--- src/rtl/sext_unit_if.sv ---
// Handshake and data bundle for sext_unit: producer-side (master) and unit-side (slave) views.
// The shamt field only exists when SEXT_SHIFT_EN is defined.
interface sext_unit_if #(
    parameter int IN_W  = 16,
    parameter int OUT_W = 32
);
    logic [IN_W-1:0]  in_data;
    logic             in_signed;
    logic             in_valid;
    logic             in_ready;
    logic [OUT_W-1:0] out_data;
    logic             out_valid;
    logic             out_ready;
    logic [OUT_W-1:0] comb_out;
`ifdef SEXT_SHIFT_EN
    logic [$clog2(OUT_W)-1:0] shamt;
`endif

    modport master (
        output in_data, in_signed, in_valid, out_ready,
`ifdef SEXT_SHIFT_EN
        output shamt,
`endif
        input  in_ready, out_data, out_valid, comb_out
    );

    modport slave (
        input  in_data, in_signed, in_valid, out_ready,
`ifdef SEXT_SHIFT_EN
        input  shamt,
`endif
        output in_ready, out_data, out_valid, comb_out
    );
endinterface

--- src/rtl/sext_unit.sv ---
// Sign/zero extension unit: combinational sign-extend path plus a one-deep registered
// valid/ready path. Defining SEXT_SHIFT_EN adds a left shift (shamt) on the registered result.
module sext_unit #(
    parameter int IN_W  = 16,
    parameter int OUT_W = 32
) (
    input logic      clk,
    input logic      rst_n,
    sext_unit_if.slave bus
);
    localparam int SH_W = $clog2(OUT_W);

    logic [SH_W-1:0]  shamt;
    logic [OUT_W-1:0] ext_signed;
    logic [OUT_W-1:0] ext_unsigned;
    logic [OUT_W-1:0] ext_result;
    logic             in_ready;
    logic             accept;
    logic             consume;
    logic [OUT_W-1:0] out_data_d, out_data_q;
    logic             out_valid_d, out_valid_q;

`ifdef SEXT_SHIFT_EN
    assign shamt = bus.shamt;
`else
    assign shamt = '0;
`endif

    // Size casts extend by the operand's signedness and stay legal when IN_W == OUT_W.
    always_comb begin
        ext_signed   = OUT_W'($signed(bus.in_data));
        ext_unsigned = OUT_W'(bus.in_data);
        ext_result   = (bus.in_signed ? ext_signed : ext_unsigned) << shamt;
    end

    assign bus.comb_out = ext_signed;

    always_comb begin
        in_ready    = !out_valid_q || bus.out_ready;
        accept      = bus.in_valid && in_ready;
        consume     = out_valid_q && bus.out_ready;
        out_data_d  = out_data_q;
        out_valid_d = out_valid_q;
        if (accept) begin
            out_data_d  = ext_result;
            out_valid_d = 1'b1;
        end else if (consume) begin
            out_valid_d = 1'b0;
        end
    end

    always_ff @(posedge clk or negedge rst_n) begin
        if (!rst_n) begin
            out_data_q  <= '0;
            out_valid_q <= 1'b0;
        end else begin
            out_data_q  <= out_data_d;
            out_valid_q <= out_valid_d;
        end
    end

    assign bus.in_ready  = in_ready;
    assign bus.out_data  = out_data_q;
    assign bus.out_valid = out_valid_q;
endmodule

--- src/flat_wrapper.sv ---
// flat-port wrapper written by rule: the top's interface ports become plain ports
module sext_unit_flat 
#(
    parameter int IN_W  = 16,
    parameter int OUT_W = 32
)
  (clk, rst_n, bus_in_data, bus_in_signed, bus_in_valid, bus_out_ready, bus_in_ready, bus_out_data, bus_out_valid, bus_comb_out);
  sext_unit_if #(.IN_W(IN_W), .OUT_W(OUT_W)) bus_i ();
  input logic clk;
  input logic rst_n;
  input wire logic [$bits(bus_i.in_data)-1:0] bus_in_data;
  input wire logic [$bits(bus_i.in_signed)-1:0] bus_in_signed;
  input wire logic [$bits(bus_i.in_valid)-1:0] bus_in_valid;
  input wire logic [$bits(bus_i.out_ready)-1:0] bus_out_ready;
  output wire logic [$bits(bus_i.in_ready)-1:0] bus_in_ready;
  output wire logic [$bits(bus_i.out_data)-1:0] bus_out_data;
  output wire logic [$bits(bus_i.out_valid)-1:0] bus_out_valid;
  output wire logic [$bits(bus_i.comb_out)-1:0] bus_comb_out;
  assign bus_i.in_data = bus_in_data;
  assign bus_i.in_signed = bus_in_signed;
  assign bus_i.in_valid = bus_in_valid;
  assign bus_i.out_ready = bus_out_ready;
  assign bus_in_ready = bus_i.in_ready;
  assign bus_out_data = bus_i.out_data;
  assign bus_out_valid = bus_i.out_valid;
  assign bus_comb_out = bus_i.comb_out;
  sext_unit #(.IN_W(IN_W), .OUT_W(OUT_W)) u_core (.clk(clk), .rst_n(rst_n), .bus(bus_i));
endmodule
--- config.mk ---
export PLATFORM = ihp-sg13g2
export DESIGN_NAME = sext_unit_flat
export DESIGN_NICKNAME = d
export VERILOG_FILES = /design/src/rtl/sext_unit_if.sv /design/src/rtl/sext_unit.sv /design/src/flat_wrapper.sv
export SDC_FILE = /design/constraint.sdc
export NUM_CORES = 1
export LEC_CHECK = 0
export BUFFER_PORTS_ARGS = -buffer_cell sg13g2_buf_1
export CAP_MARGIN = 20
export CORE_MARGIN = 35
export CORE_UTILIZATION = 39
export CTS_CLUSTER_SIZE = 7
export DETAILED_ROUTE_END_ITERATION = 8
export GPL_TIMING_DRIVEN = 0
export PLACE_DENSITY_LB_ADDON = 0.15
export RECOVER_POWER = 50
export SETUP_SLACK_MARGIN = 0.3
export SYNTH_ARGS = -nofsm -noshare
export SYNTH_HDL_FRONTEND = slang
export SYNTH_SLANG_ARGS = --single-unit
--- constraint.sdc ---
create_clock -name clk -period 1 [get_ports clk]
set_clock_uncertainty 0.2 [all_clocks]
set_input_delay 0.1 -clock clk [delete_from_list [all_inputs] [get_ports clk]]
set_output_delay 0.1 -clock clk [all_outputs]
set_load 0.005 [all_outputs]
Yosys cells after proc, flatten, opt, wreduce, memory -nomap -nowiden

Index checks and enable logic that the tools add are counted.

Add/subtract/negate cells: 0
Multiply operators: 0
Shifts and indexed selects: 0
Reductions and logical operators: 5
Div/mod/pow operators: 0
Eq/ne operators: 0
Multiplexer cells: 3
$lt $le $gt $ge: 0
Bitwise logic cells: 0

Operators with widths:

| operator           | count |
|---|---|
| 32-bit 2-to-1 mux  | 1 |
| 1-bit logical AND  | 2 |
| 1-bit 2-to-1 mux   | 2 |
| 2-bit nonzero test | 1 |
| 1-bit logical NOT  | 1 |
| 1-bit logical OR   | 1 |

Latch bits: 0
Memory bits (writable): 0
Memories: 0
Logic and storage cells: 10
Output and inout port bits: 66
ROM bits: 0
Input bits: 21
Flip-flop bits (word level): 33

Longest topological paths before layout

Gate-level depths: netlist of the first run.

Depth in word-level cells: 4
Gate-level depth with buffers: 4

Worst setup path after synthesis of the first run

Ideal clock, no wire load.

Kind: register -> register
Start: reg u_core.out_valid_q (netlist: u_core.bus.out_valid)
End: reg u_core.out_data_q[0] (netlist: u_core.bus.out_data[0])
Data required time: 0.678 ns
Library setup time: 0.122 ns
Data arrival time: 0.617 ns
Period minus slack after synthesis: 0.939 ns
Slack: 0.061 ns
Stages on the path, launching flop included: 5
Cell sequence: dfrbpq_1 nand2b_2 nand2_2 buf_8 mux2_1

Longest elaborated chain between the ends: 3

RTL lines:

| what                   | RTL line           | RTL |
|---|---|---|
| start, declared        | sext_unit.sv:21    | `logic out_valid_d, out_valid_q;` |
| start signal, assigned | sext_unit.sv:58    | `out_valid_q <= out_valid_d;` |
| 1-bit logical NOT      | sext_unit.sv:39    | `in_ready = !out_valid_q \|\| bus.out_ready;` |
| 1-bit logical OR       | sext_unit.sv:39    |  |
| net bus_in_ready       | flat_wrapper.sv:15 | `output wire logic [$bits(bus_i.in_ready)-1:0] bus_in_ready;` |
| 1-bit logical AND      | sext_unit.sv:40    | `accept = bus.in_valid && in_ready;` |
| end signal, assigned   | sext_unit.sv:57    | `out_data_q <= out_data_d;` |
| end, declared          | sext_unit.sv:20    | `logic [OUT_W-1:0] out_data_d, out_data_q;` |

The timed path passes the listed nets, and every way through them passes these cells.
A chain may end at the register's enable or synchronous reset.

Worst setup path after layout of the first run

Start: in bus_in_data[15]
End: out bus_comb_out[28]

RTL lines:

| what            | RTL line           | RTL |
|---|---|---|
| start, declared | flat_wrapper.sv:11 | `input wire logic [$bits(bus_i.in_data)-1:0] bus_in_data;` |
| end, declared   | flat_wrapper.sv:18 | `output wire logic [$bits(bus_i.comb_out)-1:0] bus_comb_out;` |

No word-level cell between the ends.

==> flow_metrics.tcl, run 1 <==
set metrics [dict create \
    overall_via_count_from_detail_route 948 \
    cp_num_buf_inv 6 \
    dr_wl_metal4_um 67 \
    grt_first_pass_wirelength_um 8830 \
    crit_slowest_cell "buf_1" \
    wl_per_cell_um 32.3 \
    outcome "complete, but fails checks" \
    max_clock_freq_mhz 1020 \
    post_synth_num_cell_types 9 \
    root_buffer "buf_2" \
    hold_path_startpoint "bus_in_valid" \
    finalWorstSetupSlack_ns 0.0182 \
    timing.critical_path.to_type "primary output" \
    max_fanout_violation_count 0 \
    die_w_um 134 \
    taps 0 \
    worstPathArrival_ns 0.68 \
    part_of_the_total_power_dissipated_in_the_clock_network_pct 13.7 \
    cts_max_level 2 \
    switch_pwr_uw 420 \
    design.portCount 87 \
    placed_cell_area_mm2 0.00229 \
    required_ns 0.70 \
    max-slew-margin-rel_pct 90.5 \
    layout.nets 237 \
    ys_seq_area_share_pct 54.7 \
    start_util_pct 41.7 \
    clk_latency_ns 0.18 \
    critical_path_peak_fanout 8 \
    timing.setup.tns_ns 0 \
    intPower_uw 1570 \
    highest-signal-layer "Metal4" \
    power_leakage_uw 0.0820 \
    post_synth_inst_count 87 \
    detailed_place_hpwl_um 5410 \
    ff_latch_area_um2 887 \
    pin_count_of_the_biggest_net_entering_global_routing 9 \
    critPathLaunchType "input port" \
    violated_checks "hold timing" \
    finalWeightedCongestion 0.580 \
    post_synth_instance_area_mm2 0.00161 \
    yosys_register_bits 18 \
    numClockSinks 18 \
    dr_wl_metal3_um 2620 \
    numCtsBuffers 5 \
    die_area_mm2 0.0180 \
    drive_gt1_share_pct 31.9 \
    worst_setup_path_start "bus_in_data[15]" \
    ant_nets 0 \
    detail_route.drc_violations 0 \
    fill_cells 159 \
    pre_cts_ws_ns -0.263 \
    commonest_non_fill_non_tap_cell_in_the_layout "buf_1" \
    overflow 0 \
    net_switching_fraction_of_the_power_pct 21.1 \
    number_of_port_buffers 86 \
    reg2reg_from "u_core.bus.out_valid$_DFFE_PN0P_" \
    clock_tree_from_tritoncts "built" \
    placementRows 16 \
    fin_crit_sh_pct 98.2 \
    fin_crit_ns 0.982 \
    worst_path_largest_cell_delay_ns 0.17 \
    grt_setup_unrepaired "true" \
    drv.max_cap_violation_count 0 \
    worst_setup_hold_path_clk_slew_ns 0.06 \
    post_synth.cell_area_avg_um2 18.5 \
    placeable_core_area_mm2 0.00386 \
    die-height_um 134 \
    multiInputGateArea_um2 365 \
    top_library_cells_by_usage_in_the_layout_fill_and_taps_aside "buf_1 (118), buf_2 (39), dfrbpq_1 (15)" \
    antenna_violations_before_repair 0 \
    globalRouteTotalUtil_pct 4.91 \
    stdcell_area_mm2 0.00309 \
    detail_route.vias_per_cell 4.39 \
    post_syn_nets 108 \
    first_global_vias 954 \
    areaGrowthSynthToFinish_pct 92.0 \
    power.total_uw 1990 \
    drt_wl_total_um 6970 \
    timing.critical_path.cells "buf_1 > buf_1 > buf_16 > buf_16 > buf_1 > buf_2" \
    ir_worst_vdd_uv 6120 \
    power.share.sequential_pct 55.8 \
    comb_power_share_pct 30.5 \
    final_max_slew_viol_count 0 \
    antenna_cells_inserted 0 \
    cpLargestDelayFamily "buffers and inverters" \
    power.density_mw_per_mm2 643 \
    route.layer.metal2.wl_um 4280 \
    synth_warnings 1 \
    timing.final.setup_violations 0 \
    clockBufferDepth 2 \
    drt_pass1_iterations 4 \
    worstMarginPinSlew_ns 0.238 \
    timing.critical_path.mode_cell "buf_1" \
    detailedRoute.firstIterationViolations 53 \
    hold_viol_final 19 \
    critPathKind "input port to primary output" \
    worst_hold_slack_ns -0.108 \
    hp-class "input port to register" \
]
==> cells by family (layout without fill, tap and decap cells) <==
group         after synthesis  in the layout  synth area share [%]
buf+inv                    48            177                  22.6
flops                      18             18                  54.7
mux                        17             17                  19.9
simple gates                4              4                  2.70
==> layer usage <==
metal,vias up,track usage [%]
Metal1,510,-
Metal2,425,13.4
Metal3,13,6.93
Metal4,0,0
Metal5,-,0
==> cells in the mapped netlist, drive strengths merged <==
cell | count | area share [%]
and2 | 1 | 0.56
buf | 48 | 23
dfrbpq | 18 | 55
mux2 | 17 | 20
nand2 | 1 | 0.68
nand2b | 2 | 1.5
==> worst paths after layout <==
kind                                                             to  slack (ns)  cells after the start
worst max-delay path                               bus_comb_out[28]        0.02                      6
worst min-delay path               u_core.bus.out_valid$_DFFE_PN0P_       -0.11                      2
worst max register to register   u_core.bus.out_data[8]$_DFFE_PN0P_        0.06                      5
worst min register to register   u_core.bus.out_data[6]$_DFFE_PN0P_        0.18                      2
max in group asynchronous       u_core.bus.out_data[15]$_DFFE_PN0P_        0.35                      2
min in group asynchronous        u_core.bus.out_data[9]$_DFFE_PN0P_       -0.06                      1
==> state kept, by name (all words and copies together) (netlist names) <==
signal / cells
u_core.bus.out_data: 17
u_core.bus.out_valid: 1
==> power by group through the flow <==
stage	Sequential (uW)	Clock [uW]	Combinational, uW
global route	1110	314	659
CTS	1100	279	554
finish	1110	272	607
floorplan	1120	0	152
detailed placement	1120	0	381
global placement	1120	0	356
==> per-stage QoR <==
step                cells  utilization [%]
CTS                   210             75.1
detailed placement    181             59.4
finish                216             80.1
global route          216             80.1
floorplan              87                -
global placement      173             57.9
==> cell type report <==
class,count,area share (%)
clock buffers,5,1.47
clock inverters,2,0.352
repair buffers,122,42.9
multi-input cells,21,11.8
flip-flops and latches,18,28.7
plain buffers,48,14.8
==> timing repair <==
action                     CTS  global route
resized for setup           77            21
setup endpoints to repair   67            68
hold endpoints to repair    19            19
setup buffers               22             6
==> worst register-to-register path: stages (launching register included) <==
cell and delay, ns:
dfrbpq_1 0.20, nand2b_2 0.06, nand2_2 0.06, buf_8 0.09
buf_16 0.07, mux2_1 0.16
No activity file was read; power rests on OpenSTA's default activity.
==> inputs of run 2 (changes only) <==
Settings changed: CAP_MARGIN 20 to default, RECOVER_POWER 50 to default.
==> run 2 against run 1 <==
Compared with the run above:
- the flow still finishes with violations (hold timing)
- routed wire length grew 0.11%
- non-clock buffer count stayed put
- via count shrank 2.2%
- combinational power grew 3.5%
- power rose by 1.2%
- final area up 3.0%
- register-to-register slack about the same
- sequential share of layout area decreased by 0.79 points
- cell count unchanged
==> flow_metrics.tcl, run 2 (synthesis gave the netlist of run 1 again) <==
set metrics [dict create \
    outcome "complete, but fails checks" \
    violated_checks "hold timing" \
    hp-class "input port to register" \
    final_max_slew_viol_count 0 \
    fin_crit_sh_pct 98.0 \
    pre_cts_ws_ns -0.263 \
    grt_first_pass_wirelength_um 8830 \
    fill_cells 150 \
    detailedRoute.firstIterationViolations 57 \
    numClockSinks 18 \
    critical_path_peak_fanout 8 \
    max_fanout_violation_count 0 \
    drv.max_cap_violation_count 0 \
    clk_latency_ns 0.18 \
    power_leakage_uw 0.0793 \
    cts_max_level 2 \
    critPathKind "register to primary output" \
    route.layer.metal2.wl_um 4310 \
    max-slew-margin-rel_pct 90.5 \
    post_layout_nonfiller_instances 216 \
    finalWeightedCongestion 0.580 \
    globalRouteTotalUtil_pct 4.91 \
    areaGrowthSynthToFinish_pct 97.9 \
    finalWorstSetupSlack_ns 0.0203 \
    fin_crit_ns 0.980 \
    grt_setup_unrepaired "true" \
    first_global_vias 954 \
    detail_route.drc_violations 0 \
    design.portCount 87 \
    max_clock_freq_mhz 1020 \
    timing.critical_path.to_type "primary output" \
    pin_count_of_the_biggest_net_entering_global_routing 9 \
    largest_register_ff_count 17 \
    drt_wl_total_um 6970 \
    taps 0 \
    worst_setup_hold_path_clk_slew_ns 0.06 \
    power.density_mw_per_mm2 632 \
    layout.nets 237 \
    place_inst 181 \
    drt_pass1_iterations 4 \
    die-height_um 134 \
    overflow 0 \
    timing.setup.tns_ns 0 \
    placementRows 16 \
    critPathLaunchType "register" \
    overall_via_count_from_detail_route 927 \
    start_util_pct 41.7 \
    die_w_um 134 \
    numCtsBuffers 5 \
    hold_viol_final 19 \
    commonest_non_fill_non_tap_cell_in_the_layout "buf_1" \
    worstPathArrival_ns 0.68 \
    stdcell_area_mm2 0.00319 \
    placeable_core_area_mm2 0.00386 \
    required_ns 0.70 \
    clock_tree_from_tritoncts "built" \
    number_of_port_buffers 86 \
    worstMarginPinSlew_ns 0.238 \
    top_library_cells_by_usage_in_the_layout_fill_and_taps_aside "buf_1 (107), buf_2 (48), dfrbpq_1 (14)" \
    utilization_pct 82.6 \
    placed_cell_area_mm2 0.00229 \
    clockBufferDepth 2 \
    timing.final.setup_violations 0 \
    antenna_cells_inserted 0 \
    wl_per_cell_um 32.3 \
    die_area_mm2 0.0180 \
    worst_hold_slack_ns -0.108 \
    dr_wl_metal3_um 2610 \
    highest-signal-layer "Metal4" \
    drive_gt1_share_pct 37.5 \
    ant_nets 0 \
    root_buffer "buf_2" \
    dr_wl_metal4_um 51 \
    detailed_place_hpwl_um 5410 \
    ir_worst_vdd_uv 6140 \
    antenna_violations_before_repair 0 \
    detail_route.vias_per_cell 4.29 \
]
[run 2: where the power goes]
group / switching (uW) / total, uW / internal (uW)
Clock: 167 / 273 / 106
Combinational: 221 / 628 / 407
Sequential: 33.9 / 1110 / 1080
Total: 422 / 2010 / 1590
[run 2: what timing repair did]
| action | in CTS | in global routing |
|---|---|---|
| setup buffers | 22 | 6 |
| endpoints found under the setup margin | 67 | 68 |
| gates resized for setup | 77 | 21 |
| hold endpoints to repair | 19 | 19 |
| pin swaps | 0 | 0 |
[run 2: path summary, 6_finish.rpt]
path	startpoint	to	slack, ns	depth (start not counted)
min in group asynchronous	rst_n	u_core.bus.out_data[9]$_DFFE_PN0P_	-0.06	1
worst max-delay path	u_core.bus.out_data[30]$_DFFE_PN0P_	bus_out_data[31]	0.02	4
max in group asynchronous	rst_n	u_core.bus.out_data[15]$_DFFE_PN0P_	0.35	2
worst min register to register	u_core.bus.out_data[6]$_DFFE_PN0P_	u_core.bus.out_data[6]$_DFFE_PN0P_	0.18	2
worst min-delay path	bus_in_valid	u_core.bus.out_valid$_DFFE_PN0P_	-0.11	2
worst max register to register	u_core.bus.out_valid$_DFFE_PN0P_	u_core.bus.out_data[8]$_DFFE_PN0P_	0.06	5
[run 2: critical path, stage by stage, from the launching register on]
cell      delay, ns
dfrbpq_2       0.20
buf_8          0.08
buf_16         0.07
buf_1          0.06
buf_2          0.08
[run 2: per-layer routing]
metal | vias up | GRT usage [%]
Metal1 | 510 | -
Metal4 | 0 | 0
Metal5 | - | 0
Metal3 | 8 | 6.93
Metal2 | 409 | 13.4
[run 2: per-stage QoR]
step | hold slack (ns) | total power (uW)
3_3_place_gp | 0.0780 | 1480
2_1_floorplan | -0.00325 | 1280
6_report | -0.108 | 2010
3_5_place_dp | 0.0825 | 1500
5_1_grt | -0.121 | 2110
4_1_cts | -0.125 | 1930
[run 2: cell type report]
| cell class | instances | area (um^2) | area share (%) |
|---|---|---|---|
| clock inverter | 2 | 10.9 | 0.341 |
| timing repair buffer | 122 | 1420 | 44.6 |
| clock buffer | 5 | 45.4 | 1.42 |
| buffer | 48 | 457 | 14.3 |
| multi-input combinational | 21 | 365 | 11.4 |
| sequential | 18 | 889 | 27.9 |
